## config.mk

```make
export PLATFORM = asap7
export DESIGN_NAME = fifo_sync_flex
export DESIGN_NICKNAME = d
export VERILOG_FILES = /design/src/rtl/fifo_pkg.sv /design/src/rtl/fifo_mem_sp2.sv /design/src/rtl/fifo_sync_flex.sv
export SDC_FILE = /design/constraint.sdc
export NUM_CORES = 1
export LEC_CHECK = 0
export ABC_AREA = 0
export BUFFER_PORTS_ARGS = -buffer_cell BUFx2_ASAP7_75t_R
export CORE_ASPECT_RATIO = 0.9
export CORE_MARGIN = 1
export CORE_UTILIZATION = 64
export CORNER = TC
export CTS_BUF_LIST = BUFx8_ASAP7_75t_R
export CTS_CLUSTER_DIAMETER = 10
export DETAILED_ROUTE_END_ITERATION = 8
export GPL_TIMING_DRIVEN = 0
export PLACE_DENSITY = 0.84
export REMOVE_ABC_BUFFERS = 1
export SYNTH_ARGS = -nofsm -noshare
export SYNTH_HDL_FRONTEND = slang
export SYNTH_SLANG_ARGS = --single-unit
```

## constraint.sdc

```tcl
# times in ps, capacitances in fF
create_clock -name clk -period 438 [get_ports clk]
set_input_delay 65.7 -clock clk [delete_from_list [all_inputs] [get_ports clk]]
set_output_delay 65.7 -clock clk [all_outputs]
set_load 2 [all_outputs]
```

## src/rtl/fifo_pkg.sv

```systemverilog
// rtl/fifo_pkg.sv - shared sizing helpers and read-mode enum for fifo_sync_flex
package fifo_pkg;

  typedef enum logic {
    FIFO_STD  = 1'b0,
    FIFO_FWFT = 1'b1
  } fifo_mode_e;

  localparam int FIFO_DEFAULT_DEPTH = 16;
  localparam int FIFO_DEFAULT_WIDTH = 32;

  // Address width never collapses to zero, so a 1-entry array still has a 1-bit index.
  function automatic int clog2_min1(input int value);
    int r;
    r = 0;
    for (int i = 0; i < 31; i++) begin
      if ((32'sd1 <<< i) < value) r = i + 1;
    end
    return (r == 0) ? 1 : r;
  endfunction

  function automatic int ptr_width(input int depth);
    return clog2_min1(depth) + 1;
  endfunction

  function automatic int level_width(input int depth);
    return clog2_min1(depth) + 1;
  endfunction

  function automatic bit is_pow2(input int value);
    return (value >= 2) && ((value & (value - 1)) == 0);
  endfunction

endpackage

```

## src/rtl/fifo_mem_sp2.sv

```systemverilog
// rtl/fifo_mem_sp2.sv - register array with one write port and one asynchronous read port
module fifo_mem_sp2
  import fifo_pkg::*;
#(
  parameter int DATA_WIDTH = FIFO_DEFAULT_WIDTH,
  parameter int FIFO_DEPTH = FIFO_DEFAULT_DEPTH
) (
  input  logic                                 clk,
  input  logic                                 we,
  input  logic [clog2_min1(FIFO_DEPTH)-1:0]    waddr,
  input  logic [DATA_WIDTH-1:0]                wdata,
  input  logic [clog2_min1(FIFO_DEPTH)-1:0]    raddr,
  output logic [DATA_WIDTH-1:0]                rdata
);

  logic [DATA_WIDTH-1:0] mem [FIFO_DEPTH];

  // Contents are deliberately not reset; the pointers define what is valid.
  always_ff @(posedge clk) begin
    if (we) mem[waddr] <= wdata;
  end

  assign rdata = mem[raddr];

endmodule

```

## src/rtl/fifo_sync_flex.sv

```systemverilog
// rtl/fifo_sync_flex.sv - single-clock FIFO, STD/FWFT read, thresholds, level; FIFO_SYNC_FLEX_ERR_FLAGS_EN adds sticky error flags
module fifo_sync_flex
  import fifo_pkg::*;
#(
  parameter int DATA_WIDTH    = 32,
  parameter int FIFO_DEPTH    = 16,
  parameter int FWFT          = 0,
  parameter int AFULL_THRESH  = FIFO_DEPTH - 2,
  parameter int AEMPTY_THRESH = 2
) (
  input  logic                        clk,
  input  logic                        rst,
  input  logic                        wr_en,
  input  logic [DATA_WIDTH-1:0]       data_in,
  input  logic                        rd_en,
`ifdef FIFO_SYNC_FLEX_ERR_FLAGS_EN
  input  logic                        err_clr,
  output logic                        overflow,
  output logic                        underflow,
`endif
  output logic [DATA_WIDTH-1:0]       data_out,
  output logic                        full,
  output logic                        empty,
  output logic                        almost_full,
  output logic                        almost_empty,
  output logic [$clog2(FIFO_DEPTH):0] level
);

  localparam int AW = clog2_min1(FIFO_DEPTH);
  localparam int PW = ptr_width(FIFO_DEPTH);
  localparam int LW = $clog2(FIFO_DEPTH) + 1;
  localparam fifo_mode_e MODE = (FWFT != 0) ? FIFO_FWFT : FIFO_STD;
  localparam logic [LW-1:0] AF_T = LW'(AFULL_THRESH);
  localparam logic [LW-1:0] AE_T = LW'(AEMPTY_THRESH);

  if (!is_pow2(FIFO_DEPTH)) begin : g_bad_depth
    $error("fifo_sync_flex: FIFO_DEPTH must be a power of two and at least 2");
  end
  if (AFULL_THRESH < 1 || AFULL_THRESH > FIFO_DEPTH) begin : g_bad_afull
    $error("fifo_sync_flex: AFULL_THRESH out of range 1..FIFO_DEPTH");
  end
  if (AEMPTY_THRESH < 0 || AEMPTY_THRESH > FIFO_DEPTH - 1) begin : g_bad_aempty
    $error("fifo_sync_flex: AEMPTY_THRESH out of range 0..FIFO_DEPTH-1");
  end

  logic [PW-1:0]         wr_ptr;
  logic [PW-1:0]         rd_ptr;
  logic [LW-1:0]         level_q;
  logic [DATA_WIDTH-1:0] rd_data;
  logic                  wr_ok;
  logic                  rd_ok;

  // Extra MSB distinguishes a full ring from an empty one when the indices match.
  assign empty = (wr_ptr == rd_ptr);
  assign full  = (wr_ptr[AW-1:0] == rd_ptr[AW-1:0]) && (wr_ptr[AW] != rd_ptr[AW]);

  assign wr_ok = wr_en & ~full;
  assign rd_ok = rd_en & ~empty;

  assign level        = level_q;
  assign almost_full  = (level_q >= AF_T);
  assign almost_empty = (level_q <= AE_T);

  always_ff @(posedge clk) begin
    if (rst) begin
      wr_ptr  <= '0;
      rd_ptr  <= '0;
      level_q <= '0;
    end else begin
      if (wr_ok) wr_ptr <= wr_ptr + PW'(1);
      if (rd_ok) rd_ptr <= rd_ptr + PW'(1);
      level_q <= level_q + LW'(wr_ok) - LW'(rd_ok);
    end
  end

  fifo_mem_sp2 #(
    .DATA_WIDTH (DATA_WIDTH),
    .FIFO_DEPTH (FIFO_DEPTH)
  ) u_mem (
    .clk   (clk),
    .we    (wr_ok),
    .waddr (wr_ptr[AW-1:0]),
    .wdata (data_in),
    .raddr (rd_ptr[AW-1:0]),
    .rdata (rd_data)
  );

  if (MODE == FIFO_STD) begin : g_std
    logic [DATA_WIDTH-1:0] dout_q;

    always_ff @(posedge clk) begin
      if (rst)        dout_q <= '0;
      else if (rd_ok) dout_q <= rd_data;
    end

    assign data_out = dout_q;
  end else begin : g_fwft
    // Head word is shown as soon as it exists; rd_en only acknowledges it.
    assign data_out = empty ? '0 : rd_data;
  end

`ifdef FIFO_SYNC_FLEX_ERR_FLAGS_EN
  // A fresh error wins over err_clr in the same cycle.
  always_ff @(posedge clk) begin
    if (rst) begin
      overflow  <= 1'b0;
      underflow <= 1'b0;
    end else begin
      if (wr_en && full)  overflow <= 1'b1;
      else if (err_clr)   overflow <= 1'b0;
      if (rd_en && empty) underflow <= 1'b1;
      else if (err_clr)   underflow <= 1'b0;
    end
  end
`endif

endmodule

```

## asap7_excerpts/config.mk

```make
# From asap7/config.mk (excerpt)
# The design's config.mk overrides what is set with ?=.
export DONT_USE_CELLS          = *x1p*_ASAP7* *xp*_ASAP7*
export DONT_USE_CELLS          += SDF* ICG*
export MIN_ROUTING_LAYER       ?= M2
export MIN_CLK_ROUTING_LAYER   ?= M4
export MAX_ROUTING_LAYER       ?= M7
```

## asap7_excerpts/tech.lef

```lef
# From asap7/lef/asap7_tech_1x_201209.lef (excerpt)
LAYER M2
  TYPE ROUTING ;
  DIRECTION HORIZONTAL ;
  WIDTH 0.018 ;
  PITCH 0.045 0.036 ;
END M2
LAYER M3
  TYPE ROUTING ;
  DIRECTION VERTICAL ;
  PITCH 0.036 ;
  WIDTH 0.018 ;
END M3
LAYER M4
  TYPE ROUTING ;
  DIRECTION HORIZONTAL ;
  PITCH 0.048 ;
  WIDTH 0.024 ;
END M4
LAYER M5
  TYPE ROUTING ;
  DIRECTION VERTICAL ;
  PITCH 0.048 ;
  WIDTH 0.024 ;
END M5
LAYER M6
  TYPE ROUTING ;
  DIRECTION HORIZONTAL ;
  PITCH 0.064 ;
  WIDTH 0.032 ;
END M6
LAYER M7
  TYPE ROUTING ;
  DIRECTION VERTICAL ;
  PITCH 0.064 ;
  WIDTH 0.032 ;
  TYPE ROUTING ;
  DIRECTION VERTICAL ;
END M7
# From asap7/lef/asap7sc7p5t_28_R_1x_220121a.lef (excerpt)
SITE asap7sc7p5t
  CLASS CORE ;
  SIZE 0.054 BY 0.270 ;
END asap7sc7p5t
```

## asap7_excerpts/setRC.tcl

```tcl
# From asap7/setRC.tcl (excerpt)
# Resistance in kohm and capacitance in fF, per um of wire. Final timing uses extracted values instead.
set_layer_rc -layer M2 -resistance 4.62311E-02 -capacitance 1.84542E-01
set_layer_rc -layer M3 -resistance 3.63251E-02 -capacitance 1.53955E-01
set_layer_rc -layer M4 -resistance 2.03083E-02 -capacitance 1.89434E-01
set_layer_rc -layer M5 -resistance 1.93005E-02 -capacitance 1.71593E-01
set_layer_rc -layer M6 -resistance 1.18619E-02 -capacitance 1.76146E-01
set_layer_rc -layer M7 -resistance 1.25311E-02 -capacitance 1.47030E-01
set_wire_rc -signal -resistance 3.23151E-02 -capacitance 1.73323E-01
set_wire_rc -clock -resistance 5.13971E-02 -capacitance 1.44549E-01
```

## asap7_excerpts/cells.lib

```liberty
/* An excerpt, not the whole library; the values are those that the flow read. Cells: for some kinds
   of gate, the type with the most total area after synthesis (run 1). It also covers part of the
   worst setup path after layout (run 1). Some of that path's arcs have their delay table, with only
   the index points near the path's slews and loads. Where several tables fit an arc's edges, the
   slowest sets its delay; tables that set no delay on this path are left out. All files have the
   units and conditions of the first. Everything else is left out. */
/* asap7/lib/NLDM/asap7sc7p5t_AO_RVT_TT_nldm_211120.lib.gz */
library (asap7sc7p5t_AO_RVT_TT_nldm_211120) {
  delay_model : table_lookup;
  capacitive_load_unit (1,ff);
  leakage_power_unit : "1pW";
  time_unit : "1ps";
  voltage_unit : "1V";
  nom_temperature : 25;
  nom_voltage : 0.7;
  operating_conditions (PVT_0P7V_25C) {
    process : 1;
    temperature : 25;
    voltage : 0.7;
  }
  lu_table_template (delay_template_7x7_x1) {
    variable_1 : input_net_transition;
    variable_2 : total_output_net_capacitance;
  }
  cell (AO21x1_ASAP7_75t_R) {
    area : 0.08748;
    pin (Y) {
      direction : output;
      function : "(A1 * A2) + (B)";
      max_capacitance : 46.08;
      timing () {
        related_pin : "A1";
        timing_sense : positive_unate;
        timing_type : combinational;
        cell_fall (delay_template_7x7_x1) {
          index_1 ("5, 10, 20");
          index_2 ("0.72, 1.44");
          values ( \
            "19.7031, 22.7409", \
            "21.1685, 24.2102", \
            "24.4273, 27.4572" \
          );
        }
      }
    }
    pin (A1) {
      direction : input;
      capacitance : 0.556025;
      rise_capacitance : 0.556025;
      fall_capacitance : 0.547479;
    }
    pin (A2) {
      direction : input;
      capacitance : 0.57002;
      rise_capacitance : 0.57002;
      fall_capacitance : 0.56961;
    }
    pin (B) {
      direction : input;
      capacitance : 0.570737;
      rise_capacitance : 0.56451;
      fall_capacitance : 0.570737;
    }
  }
  cell (AO21x2_ASAP7_75t_R) {
    area : 0.10206;
    leakage_power () {
      value : 173.034;
    }
    pin (Y) {
      direction : output;
      function : "(A1 * A2) + (B)";
      max_capacitance : 92.16;
    }
    pin (A1) {
      direction : input;
      capacitance : 0.556339;
      rise_capacitance : 0.556339;
      fall_capacitance : 0.548766;
    }
    pin (A2) {
      direction : input;
      capacitance : 0.5718;
      rise_capacitance : 0.5718;
      fall_capacitance : 0.571398;
    }
    pin (B) {
      direction : input;
      capacitance : 0.572446;
      rise_capacitance : 0.565206;
      fall_capacitance : 0.572446;
    }
  }
}
/* asap7/lib/NLDM/asap7sc7p5t_INVBUF_RVT_TT_nldm_220122.lib.gz */
library (asap7sc7p5t_INVBUF_RVT_TT_nldm_211120) {
  lu_table_template (delay_template_7x7_x1) {
    variable_1 : input_net_transition;
    variable_2 : total_output_net_capacitance;
  }
  cell (BUFx3_ASAP7_75t_R) {
    area : 0.08748;
    pin (Y) {
      direction : output;
      function : "A";
      max_capacitance : 92.16;
      timing () {
        related_pin : "A";
        timing_sense : positive_unate;
        timing_type : combinational;
        cell_fall (delay_template_7x7_x1) {
          index_1 ("40, 80, 160");
          index_2 ("1.44, 2.88");
          values ( \
            "28.2286, 30.5576", \
            "36.802, 39.3076", \
            "48.5232, 51.374" \
          );
        }
      }
    }
    pin (A) {
      direction : input;
      capacitance : 0.62959;
      rise_capacitance : 0.62959;
      fall_capacitance : 0.629566;
    }
  }
  cell (INVx4_ASAP7_75t_R) {
    area : 0.08748;
    pin (Y) {
      direction : output;
      function : "!A";
      max_capacitance : 184.32;
      timing () {
        related_pin : "A";
        timing_sense : negative_unate;
        timing_type : combinational;
        cell_rise (delay_template_7x7_x1) {
          index_1 ("5, 10, 20");
          index_2 ("2.88, 5.76");
          values ( \
            "6.55403, 9.49216", \
            "8.37148, 11.3026", \
            "11.1416, 14.9496" \
          );
        }
      }
    }
    pin (A) {
      direction : input;
      capacitance : 2.33645;
      rise_capacitance : 2.3361;
      fall_capacitance : 2.33645;
    }
  }
}
/* asap7/lib/NLDM/asap7sc7p5t_SEQ_RVT_TT_nldm_220123.lib */
library (asap7sc7p5t_SEQ_RVT_TT_nldm_220123) {
  cell (DFFHQNx1_ASAP7_75t_R) {
    area : 0.2916;
    leakage_power () {
      value : 229.737;
    }
    pin (QN) {
      direction : output;
      function : "IQN";
      max_capacitance : 46.08;
    }
    pin (CLK) {
      direction : input;
      capacitance : 0.474736;
      rise_capacitance : 0.474467;
      fall_capacitance : 0.474736;
    }
    pin (D) {
      direction : input;
      capacitance : 0.558822;
      rise_capacitance : 0.558822;
      fall_capacitance : 0.555706;
    }
    ff (IQN,IQNN) {
      clocked_on : "CLK";
      next_state : "!D";
    }
  }
}
/* asap7/lib/NLDM/asap7sc7p5t_SIMPLE_RVT_TT_nldm_211120.lib.gz */
library (asap7sc7p5t_SIMPLE_RVT_TT_nldm_211120) {
  lu_table_template (delay_template_7x7_x1) {
    variable_1 : input_net_transition;
    variable_2 : total_output_net_capacitance;
  }
  cell (AND2x2_ASAP7_75t_R) {
    area : 0.08748;
    leakage_power () {
      value : 149.786;
    }
    pin (Y) {
      direction : output;
      function : "(A * B)";
      max_capacitance : 92.16;
    }
    pin (A) {
      direction : input;
      capacitance : 0.483326;
      rise_capacitance : 0.483326;
      fall_capacitance : 0.470103;
    }
    pin (B) {
      direction : input;
      capacitance : 0.526322;
      rise_capacitance : 0.526025;
      fall_capacitance : 0.526322;
    }
  }
  cell (FAx1_ASAP7_75t_R) {
    area : 0.20412;
    pin (CON) {
      direction : output;
      function : "(!A * !B) + (!A * !CI) + (!B * !CI)";
      max_capacitance : 46.08;
      timing () {
        related_pin : "B";
        timing_sense : negative_unate;
        timing_type : combinational;
        when : "(A * !CI)";
        cell_fall (delay_template_7x7_x1) {
          index_1 ("10, 20");
          index_2 ("2.88, 5.76, 11.52");
          values ( \
            "29.8683, 46.3445, 79.1038", \
            "33.1976, 49.7263, 82.5857" \
          );
        }
      }
    }
    pin (SN) {
      direction : output;
      function : "(A * B * !CI) + (A * !B * CI) + (!A * B * CI) + (!A * !B * !CI)";
      max_capacitance : 46.08;
    }
    pin (A) {
      direction : input;
      capacitance : 1.82696;
      rise_capacitance : 1.82329;
      fall_capacitance : 1.82696;
    }
    pin (B) {
      direction : input;
      capacitance : 1.99671;
      rise_capacitance : 1.99586;
      fall_capacitance : 1.99671;
    }
    pin (CI) {
      direction : input;
      capacitance : 1.49446;
      rise_capacitance : 1.4923;
      fall_capacitance : 1.49446;
    }
  }
  cell (NOR2x1_ASAP7_75t_R) {
    area : 0.08748;
    leakage_power () {
      value : 82.0628;
    }
    pin (Y) {
      direction : output;
      function : "(!A * !B)";
      max_capacitance : 46.08;
    }
    pin (A) {
      direction : input;
      capacitance : 1.00136;
      rise_capacitance : 0.963743;
      fall_capacitance : 1.00136;
    }
    pin (B) {
      direction : input;
      capacitance : 1.01718;
      rise_capacitance : 1.01718;
      fall_capacitance : 1.01471;
    }
  }
  cell (OR5x2_ASAP7_75t_R) {
    area : 0.13122;
    pin (Y) {
      direction : output;
      function : "(A) + (B) + (C) + (D) + (E)";
      max_capacitance : 92.16;
      timing () {
        related_pin : "B";
        timing_sense : positive_unate;
        timing_type : combinational;
        cell_fall (delay_template_7x7_x1) {
          index_1 ("40, 80, 160");
          index_2 ("1.44, 2.88, 5.76");
          values ( \
            "58.1255, 63.3249, 71.4691", \
            "66.9736, 72.2457, 80.5223", \
            "80.6473, 85.9585, 94.4461" \
          );
        }
      }
    }
    pin (A) {
      direction : input;
      capacitance : 0.517105;
      rise_capacitance : 0.517105;
      fall_capacitance : 0.514961;
    }
    pin (B) {
      direction : input;
      capacitance : 0.469478;
      rise_capacitance : 0.457891;
      fall_capacitance : 0.469478;
    }
    pin (C) {
      direction : input;
      capacitance : 0.467634;
      rise_capacitance : 0.455843;
      fall_capacitance : 0.467634;
    }
    pin (D) {
      direction : input;
      capacitance : 0.469152;
      rise_capacitance : 0.456559;
      fall_capacitance : 0.469152;
    }
    pin (E) {
      direction : input;
      capacitance : 0.506193;
      rise_capacitance : 0.492703;
      fall_capacitance : 0.506193;
    }
  }
  cell (XNOR2x2_ASAP7_75t_R) {
    area : 0.16038;
    pin (Y) {
      direction : output;
      function : "(A * B) + (!A * !B)";
      max_capacitance : 92.16;
      timing () {
        related_pin : "B";
        timing_sense : negative_unate;
        timing_type : combinational;
        when : "!A";
        cell_rise (delay_template_7x7_x1) {
          index_1 ("10, 20");
          index_2 ("1.44, 2.88");
          values ( \
            "29.7374, 33.0178", \
            "32.7222, 36.0274" \
          );
        }
      }
    }
    pin (A) {
      direction : input;
      capacitance : 0.972655;
      rise_capacitance : 0.968393;
      fall_capacitance : 0.972655;
    }
    pin (B) {
      direction : input;
      capacitance : 0.940348;
      rise_capacitance : 0.940348;
      fall_capacitance : 0.83577;
    }
  }
}
```

=== Cells and area after synthesis (run 1), for the excerpt's cell types ===
{| class="wikitable"
|+ Cells by type
! cell type !! number !! area (um^2)
|-
| DFFHQNx1 || 559 || 163.004
|-
| NOR2x1 || 434 || 37.966
|-
| AO21x2 || 309 || 31.537
|-
| AO21x1 || 337 || 29.481
|-
| AND2x2 || 178 || 15.571
|-
| BUFx3 || 50 || 4.374
|-
| XNOR2x2 || 14 || 2.245
|-
| FAx1 || 1 || 0.204
|-
| OR5x2 || 1 || 0.131
|-
| INVx4 || 1 || 0.087
|-
| types not in the excerpt (29) || 961 || 94.056
|-
| total || 2845 || 378.657
|}

=== Cell delays on the worst setup path of the routed design (run 1) ===
Extracted parasitics: loads include the wires, and delays are computed at the effective capacitance, not at the whole load.

* Path kind: register to register
* Clock arrival at the launching flip-flop: 89.3 ps

{| class="wikitable"
|+ Arcs
! cell type !! arc !! edge in and out !! input wire delay (ps) !! input transition (ps) !! fanout !! output load (fF) !! cell delay (ps)
|-
| DFFHQNx1 || CLK to QN || rise to fall || 0.0 || 16.2 || 10 || 10.04 || 89.0
|-
| XOR2x1 || B to Y || fall to fall || 1.8 || 86.6 || 4 || 3.85 || 50.0
|-
| OR5x2 || B to Y || fall to fall || 0.1 || 49.2 || 1 || 1.48 || 60.3
|-
| BUFx6f || A to Y || fall to fall || 0.1 || 19.8 || 8 || 9.87 || 25.0
|-
| INVx4 || A to Y || fall to rise || 2.6 || 19.4 || 5 || 4.29 || 12.4
|-
| AO211x2 || B to Y || rise to rise || 0.9 || 15.7 || 2 || 2.34 || 28.6
|-
| AO21x2 || A1 to Y || rise to rise || 0.2 || 19.5 || 2 || 2.92 || 27.2
|-
| FAx1 || B to CON || rise to fall || 0.2 || 18.4 || 3 || 3.05 || 33.6
|-
| BUFx3 || A to Y || fall to fall || 0.3 || 53.0 || 1 || 0.64 || 29.7
|-
| AO21x1 || A1 to Y || fall to fall || 0.1 || 8.2 || 1 || 0.99 || 21.7
|-
| XNOR2x2 || B to Y || fall to rise || 0.1 || 11.7 || 1 || 0.55 || 28.2
|-
| AND2x2 || B to Y || rise to rise || 0.0 || 8.8 || 1 || 0.66 || 18.7
|}

* Arrival: 520.1 ps
* Data required time: 513.3 ps
* Setup slack: -6.8 ps

==> impl_metrics.tcl, run 1 <==
set metrics [dict create \
    first_pass_iters 4 \
    total_power_mw 4.350 \
    leakagePower_nw 420.0 \
    ir_drop_uv 3993 \
    cts_inserted_buffers 66 \
    coreArea_um2 587.4 \
    max_cap_viol_count 0 \
    die_area_um2 693.0 \
    critPathBufInv 3 \
    critPathCaptureType "flip-flop" \
    tightestPinTransition_ps 256.8 \
    wirelength_um 8323 \
    synth-seq-cells 559 \
    ys_types 39 \
    clk_latency_ps 90 \
    gr-total-overflow 0 \
    switchingPower_mw 1.184 \
    fin_ws_ps -6.806 \
    clock_sinks 559 \
    clockBufferDepth 3 \
    port_buffers 76 \
    ctsHoldBuffers 0 \
    netSwitchingFraction 0.2723 \
    syn_inst 2845 \
    clock_power_share 0.272 \
    via_count 26090 \
    final_nets 2905 \
    intPower_mw 3.165 \
    cts_root_buf "BUFx8" \
    initial_core_util 0.6446 \
    outcome "complete, but fails checks" \
    ys_seq_area_frac 0.4305 \
    setup_viol 16 \
    slew_headroom 0.1974 \
    drt-m2-wl_um 2883 \
    slew_viol_final 0 \
    critical_path.top_delay_family "flip-flops" \
    path_clk_slew_ps 16 \
    grt_usage 0.1399 \
    via_per_inst 8.329 \
    p_comb_frac 0.263 \
    synth_warnings 1 \
    cts_tree "built" \
    crit_chain "XOR2x1 -> OR5x2 -> BUFx6f -> INVx4 -> AO211x2 -> AO21x2 -> FAx1 -> BUFx3 -> AO21x1 -> XNOR2x2 -> AND2x2" \
    fin_hold_ws_ps 21.11 \
    synth_ff_type "DFFHQNx1" \
    rows 85 \
    final_antenna_net_count 0 \
    mostFrequentLayoutCells "DFFHQNx1 (555), NOR2x1 (434), AO21x1 (337)" \
    dr.first_iter.drc_count 504 \
    critPathArrivalTime_ps 520 \
    grt_pass1_wl_um 12470 \
    diodes 0 \
    max_freq_ghz 2.248 \
    final_cell_area_um2 408.2 \
    drc 0 \
    placed_area_um2 385.6 \
    die_h_um 25.08 \
    slowest_stage "DFFHQNx1" \
    cp.required_ps 513 \
    period_share 1.016 \
    layoutNonFillerInstCount 3133 \
    p_seq_frac 0.465 \
    violations "setup timing" \
    final_layout_size_suffix_gt1_frac 0.3620 \
    critPathMaxFanout 10 \
    htree_levels 3 \
    post-place-cells 2963 \
    slowest_delay_ps 89 \
    area_growth_pct 7.805 \
    syn_area_per_cell_um2 0.1331 \
    cp-start-kind "flip-flop" \
    ios 77 \
    syn_area_um2 378.7 \
    wl_m3_um 4117 \
    m4WireLength_um 1112 \
    critical_path_class "reg -> reg" \
    layout_min_cycle_time_ps 444.8 \
    layout_commonest_cell "DFFHQNx1" \
    grt_pass1_vias 23580 \
    dp_hpwl_um 4899 \
    power_density_nw_per_um2 10660 \
    grt_setup_unrepaired "true" \
    grt_max_degree 56 \
    hp-class "in -> reg" \
    routedWlPerCell_um 2.657 \
    hold_viol_final 0 \
    die_width_um 27.64 \
    finClkSkew_ps 5.535 \
    place_congestion 0.5421 \
    synth_async_sr_flop_share 0 \
]
[per-layer routing]
metal / global-route usage / vias to the layer above / share of wire
M3: 0.2902 / 2047 / 0.49
M2: 0.3302 / 14220 / 0.35
M7: 0 / - / 0
M6: 0 / 0 / 0
M4: 0.03254 / 238 / 0.13
M1: - / 9586 / -
M5: 0.02645 / 2 / 0.025
[worst reg2reg max path: stages, from the launching register on]
cell and delay [ps]:
DFFHQNx1 89, XOR2x1 52, OR5x2 60, BUFx6f 25
INVx4 15, AO211x2 30, AO21x2 27, FAx1 34
BUFx3 30, AO21x1 22, XNOR2x2 28, AND2x2 19
[cells by family after synthesis]
logic type,share of synthesized area
AND/OR/NAND/NOR,0.2041
XOR/XNOR,0.008625
adder cells (fa/ha/maj),0.0005391
AO/OA/AOI/OAI,0.2740
buffers and inverters,0.08225
flip-flops,0.4305
[cells in the mapped netlist (51+ instances only)]
library cell | number | area share
BUFx2 | 149 | 0.029
OA21x2 | 76 | 0.020
INVx1 | 156 | 0.018
AO21x1 | 337 | 0.078
AO21x2 | 309 | 0.083
NOR2x1 | 434 | 0.10
AND2x2 | 178 | 0.041
BUFx6f | 51 | 0.020
OA211x2 | 119 | 0.037
DFFHQNx1 | 559 | 0.43
NAND2x1 | 168 | 0.039
OR3x1 | 53 | 0.012
[flip-flops by register name, indices dropped and copies added (netlist names)]
register / count
rd_ptr: 5
wr_ptr: 5
level: 5
data_out: 32
u_mem.mem: 512
[final timing paths]
check / from / endpoint / slack, ps / cells past startpoint
worst max-delay path: wr_ptr[2] / level[4] / -7 / 11
worst min-delay path: data_in[3] / u_mem.mem[11][3] / 21 / 2
worst max register to register: wr_ptr[2] / level[4] / -7 / 11
worst min register to register: u_mem.mem[1][14] / u_mem.mem[1][14] / 52 / 1
[layout make-up]
class	instances	area [um^2]
Multi-Input combinational cell	1874	185.7
Fill cell	2719	179.2
Sequential cell	559	163.1
Timing Repair Buffer	209	29.80
Clock buffer	82	14.35
Inverter	158	7.319
Tap cell	213	6.211
Clock inverter	38	1.764
[repair_timing]
| action | CTS | global route |
|---|---|---|
| setup buffers | 14 | 26 |
| gates resized for setup | 8 | 16 |
| hold endpoints to repair | 0 | 0 |
| pin swaps | 6 | 7 |
| endpoints found under the setup margin | 556 | 93 |
| cloned | 6 | 4 |
[power groups by stage]
stage	Sequential, mW	Clock [mW]	Combinational [mW]
after detailed placement	2.08	0	1.08
final	2.02	1.18	1.14
after CTS	2.02	1.18	1.12
after floorplan	2.10	0	0.862
after global placement	2.11	0	0.936
after global routing	2.03	1.23	1.19
[metrics by stage]
stage | setup WS (ps) | TNS [ps] | util
final | -6.806 | -25.39 | 0.6949
after global routing | -13.47 | -118.2 | 0.6949
after CTS | 0.4917 | 0 | 0.6884
after detailed placement | -202.7 | -58844 | 0.6564
after global placement | -1869 | -604583 | 0.6235
after floorplan | -1092 | -417454 | -
(Power assumes the default switching activity.)
==> run 2, diff against run 1 <==
CAP_MARGIN = 20   (was not set)
SETUP_SLACK_MARGIN = 10.0   (was not set)
==> run 2 against run 1 <==
Effect of this change: utilization fell by 0.44 points; sequential cell count unchanged; global-route usage rose by 0.15 points; sequential share of layout area rose by 0.26 points; the flow now finishes without violations; largest cell class unchanged.
==> impl_metrics.tcl, run 2 (synthesized netlist as in run 1, its figures left out) <==
set metrics [dict create \
    die_h_um 25.08 \
    gr-total-overflow 0 \
    grt_max_degree 56 \
    coreArea_um2 587.4 \
    min_from "data_in[24]" \
    critical_path_class "reg -> reg" \
    post-place-ws_ps -202.7 \
    wirelength_um 8189 \
    rrSetupSlack_ps 5 \
    slew_headroom 0.1778 \
    finClkSkew_ps 5.768 \
    post-place-cells 2963 \
    ir_drop_uv 3980 \
    power_density_nw_per_um2 10680 \
    m4WireLength_um 1094 \
    dp_hpwl_um 4899 \
    ctsHoldBuffers 0 \
    rows 85 \
    fin_ws_ps 4.981 \
    drc 0 \
    grt_usage 0.1414 \
    regArea_um2 163.1 \
    via_count 25680 \
    cp.required_ps 513 \
    setup_viol 0 \
    cts_inserted_buffers 66 \
    fillerInstances 2762 \
    layout_min_cycle_time_ps 433.0 \
    mostFrequentLayoutCells "DFFHQNx1 (553), NOR2x1 (434), AO21x1 (337)" \
    cts_root_buf "BUFx8" \
    via_per_inst 8.242 \
    slew_viol_final 0 \
    ios 77 \
    r2r-end "u_mem.mem[5][29]" \
    max_cap_viol_count 0 \
    grt_pass1_vias 23630 \
    hold_viol_final 0 \
    port_buffers 76 \
    critPathMaxFanout 13 \
    critPathCaptureType "flip-flop" \
    cp-start-kind "flip-flop" \
    rr_worst_depth 9 \
    clk_latency_ps 90 \
    hp-class "in -> reg" \
    final_antenna_net_count 0 \
    multiInputGateArea_um2 185.5 \
    regMostFlops "u_mem.mem" \
    dr.first_iter.drc_count 546 \
    diodes 0 \
    clock_sinks 559 \
    final_layout_size_suffix_gt1_frac 0.3584 \
    wl_m3_um 4034 \
    rr_startpoint "wr_ptr[0]" \
    grt_pass1_wl_um 12560 \
    total_power_mw 4.333 \
    die_area_um2 693.0 \
    outcome "finished clean" \
    path_clk_slew_ps 15 \
    drt-m2-wl_um 2848 \
    clockBufferDepth 3 \
    die_width_um 27.64 \
    grt_setup_unrepaired "true" \
    period_share 0.9886 \
    htree_levels 3 \
    holdPathStages 2 \
    hold_end "u_mem.mem[2][24]" \
    routedWlPerCell_um 2.629 \
    leakagePower_nw 414.6 \
    final_nets 2887 \
    layoutNonFillerInstCount 3115 \
    cts_tree "built" \
    first_pass_iters 4 \
    max_freq_ghz 2.309 \
    layout_commonest_cell "DFFHQNx1" \
    place_congestion 0.5421 \
    area_growth_pct 7.127 \
    initial_core_util 0.6446 \
    critPathArrivalTime_ps 508 \
    largest_register_ffs 512 \
    tightestPinTransition_ps 263.1 \
]
==> run 2: changes by cell type in the layout (fill, tap and decap cells not counted), moves of 2 or more <==
cell      before  now
DFFHQNx1     555  553
DFFHQNx2       1    3
AND3x4         2    0
BUFx3         35   20
==> run 2: timing repair <==
| action | in CTS | in global routing |
|---|---|---|
| setup endpoints to repair | 558 | 90 |
| pin swaps | 8 | 4 |
| cloned | 10 | 0 |
| setup buffers | 20 | 3 |
| resized for setup | 9 | 10 |
==> run 2: routing by layer <==
layer | vias up | part of all wire | track usage
M6 | 0 | 0.0013 | 0
M4 | 231 | 0.13 | 0.03154
M5 | 11 | 0.024 | 0.02540
M1 | 9549 | - | -
M2 | 13910 | 0.35 | 0.3349
M7 | - | 0 | 0
M3 | 1979 | 0.49 | 0.2942
==> run 2: through the flow <==
step | hold WS, ps | TNS, ps | utilization | area [um^2]
final | 21.16 | 0 | 0.6905 | 405.6
after CTS | 15.87 | 0 | 0.6903 | 405.5
after detailed placement | 51.73 | -58844 | 0.6564 | 385.6
after global placement | 50.88 | -604583 | 0.6235 | 366.3
after global routing | 17.01 | -0.6630 | 0.6905 | 405.6
after floorplan | 49.44 | -417454 | - | 354.5
==> run 2: worst max path at each step <==
stage | start | to | slack [ps]
global route | wr_ptr[0] | level[4] | -0.5
detailed placement | rd_ptr[1] | wr_ptr[4] | -203
CTS | rd_ptr[0] | level[2] | 9
finish | wr_ptr[0] | u_mem.mem[5][29] | 5
global placement | rd_ptr[0] | data_out[0] | -1869
floorplan | rd_ptr[0] | data_out[15] | -1092
==> run 2: layout make-up <==
| cell class | count | share of cell area |
|---|---|---|
| multi-input combinational | 1874 | 0.4573 |
| timing repair buffer | 191 | 0.06804 |
| inverter | 158 | 0.01750 |
| tap | 213 | 0.01531 |
| sequential | 559 | 0.4022 |
| clock inverter | 38 | 0.004349 |
| clock buffer | 82 | 0.03537 |
==> run 2: worst max-delay path, cell delays in order, from the launching register on <==
cell	delay, ps
DFFHQNx1	87
XOR2x1	47
OR5x2	62
BUFx2	33
AND3x2	44
BUFx6f	37
BUFx10	29
BUFx6f	28
NOR2x1	14
AO21x2	18
==> run 2: report_power, final <==
part,internal [mW],leakage [nW],switching [mW]
combinational,0.631,271,0.496
clock,0.648,20.7,0.534
sequential,1.87,123,0.149
total,3.15,415,1.18
==> run 3, diff against run 2 <==
CORE_UTILIZATION = 60   (was 64)
PLACE_DENSITY = 0.79   (was 0.84)
==> run 3 against run 2 <==
Effect of this change: maximum frequency is 0.41% lower; clock-buffer cell count decreased by 5; die area increased by 6.2%; sequential power about the same; clock power shrank 4%; largest cell class unchanged; register-to-register slack worse by 2 ps; first-iteration DRC count shrank 16%; via count decreased by 0.94%; critical path depth did not move; power shrank 0.85%.
==> impl_metrics.tcl, run 3 (synthesized netlist as in run 1, its figures left out) <==
set metrics [dict create \
    via_per_inst 8.176 \
    hold_end "u_mem.mem[3][24]" \
    fin_hold_ws_ps 20.19 \
    place_congestion 0.5334 \
    ctsHoldBuffers 0 \
    cts_root_buf "BUFx8" \
    diodes 0 \
    cts_inserted_buffers 67 \
    die_area_um2 735.7 \
    via_count 25430 \
    coreArea_um2 620.3 \
    slew_viol_final 0 \
    hp-class "in -> reg" \
    cts_tree "built" \
    drc 0 \
    critPathArrivalTime_ps 509 \
    cp-start-kind "flip-flop" \
    final_layout_size_suffix_gt1_frac 0.3612 \
    layout_commonest_cell "DFFHQNx1" \
    power_density_nw_per_um2 10610 \
    hold_viol_final 0 \
    ios 77 \
    max_cap_viol_count 0 \
    first_pass_iters 4 \
    rr_worst_depth 9 \
    ir_drop_uv 3949 \
    setup_viol 0 \
    regMostFlops "u_mem.mem" \
    rrSetupSlack_ps 3 \
    rows 87 \
    max_freq_ghz 2.300 \
    setup_tns_ps 0 \
    dr.first_iter.drc_count 460 \
    final_antenna_net_count 0 \
    grt_usage 0.1303 \
    area_growth_pct 6.962 \
    holdPathStages 2 \
    grt_pass1_vias 23150 \
    final_nets 2893 \
    leakagePower_nw 413.0 \
    critPathCaptureType "flip-flop" \
    htree_levels 3 \
    critical_path_class "reg -> reg" \
    fin_util 0.6530 \
    cp.required_ps 513 \
    grt_max_degree 54 \
    die_h_um 25.83 \
    dp_hpwl_um 4891 \
    wirelength_um 8202 \
    r2r-end "level[2]" \
    routedWlPerCell_um 2.636 \
    critPathMaxFanout 5 \
    grt_pass1_wl_um 12300 \
    total_power_mw 4.296 \
    clock_sinks 559 \
    clk_latency_ps 89 \
    mostFrequentLayoutCells "DFFHQNx1 (555), NOR2x1 (434), AO21x1 (337)" \
    path_clk_slew_ps 16 \
    grt_setup_unrepaired "true" \
    layout_min_cycle_time_ps 434.8 \
    rr_startpoint "rd_ptr[0]" \
    slew_headroom 0.1231 \
    largest_register_ffs 512 \
    clockBufferDepth 3 \
    outcome "finished clean" \
    port_buffers 76 \
    gr-total-overflow 0 \
    finClkSkew_ps 6.016 \
    period_share 0.9927 \
    initial_core_util 0.6105 \
    tightestPinTransition_ps 280.6 \
    fillerInstances 2973 \
    min_from "data_in[24]" \
    die_width_um 28.48 \
]
[run 3: layout make-up]
cell class | instances | area [um^2] | area share
clock buffer | 77 | 13.47 | 0.03326
clock inverter | 29 | 1.385 | 0.003420
inverter | 158 | 7.086 | 0.01750
multi-input combinational | 1876 | 185.9 | 0.4589
sequential | 559 | 163.1 | 0.4027
tap | 218 | 6.357 | 0.01570
timing repair buffer | 194 | 27.76 | 0.06854
[run 3: worst max path at each step]
stage / startpoint / end / slack, ps
after floorplan: rd_ptr[0] / data_out[15] / -1092
after global placement: rd_ptr[0] / data_out[24] / -1877
after detailed placement: rd_ptr[2] / wr_ptr[4] / -193
after CTS: rd_ptr[0] / level[2] / 5
after global routing: rd_ptr[0] / level[2] / -4
final: rd_ptr[0] / level[2] / 3
[run 3: worst max-delay path: stages (launching register included)]
cell,delay (ps)
DFFHQNx3,80
BUFx24,37
XOR2x1,29
OR5x2,76
AO211x2,31
AO21x2,29
FAx1,41
XNOR2x2,47
XNOR2x2,29
AND2x2,19
[run 3: per-layer routing]
| metal | vias up | routed length [um] | global-route usage |
|---|---|---|---|
| M7 | - | 0 | 0 |
| M6 | 0 | 0 | 0 |
| M5 | 0 | 188 | 0.02549 |
| M4 | 201 | 1084 | 0.03438 |
| M3 | 1738 | 3952 | 0.2622 |
| M2 | 13950 | 2976 | 0.3134 |
| M1 | 9550 | - | - |
[run 3: repair_timing]
action	CTS	global route
pin swaps	8	2
resized for setup	13	10
gates cloned	7	3
setup buffers	24	7
endpoints found under the setup margin	556	107
[run 3: power by group]
group          total [mW]  internal (mW)  leakage [nW]  switching [mW]
registers            2.02           1.87           123           0.149
logic                1.14          0.644           271           0.497
clock network        1.13          0.607          19.3           0.525
[run 3: through the flow]
stage | instance area [um^2] | worst slack, ps | cells
2_1_floorplan | 354.5 | -1092 | 2586
3_3_place_gp | 366.4 | -1877 | 2880
3_5_place_dp | 385.5 | -193.3 | 2967
4_1_cts | 404.3 | 5.309 | 3104
5_1_grt | 405.0 | -4.403 | 3111
6_report | 405.0 | 3.210 | 3111
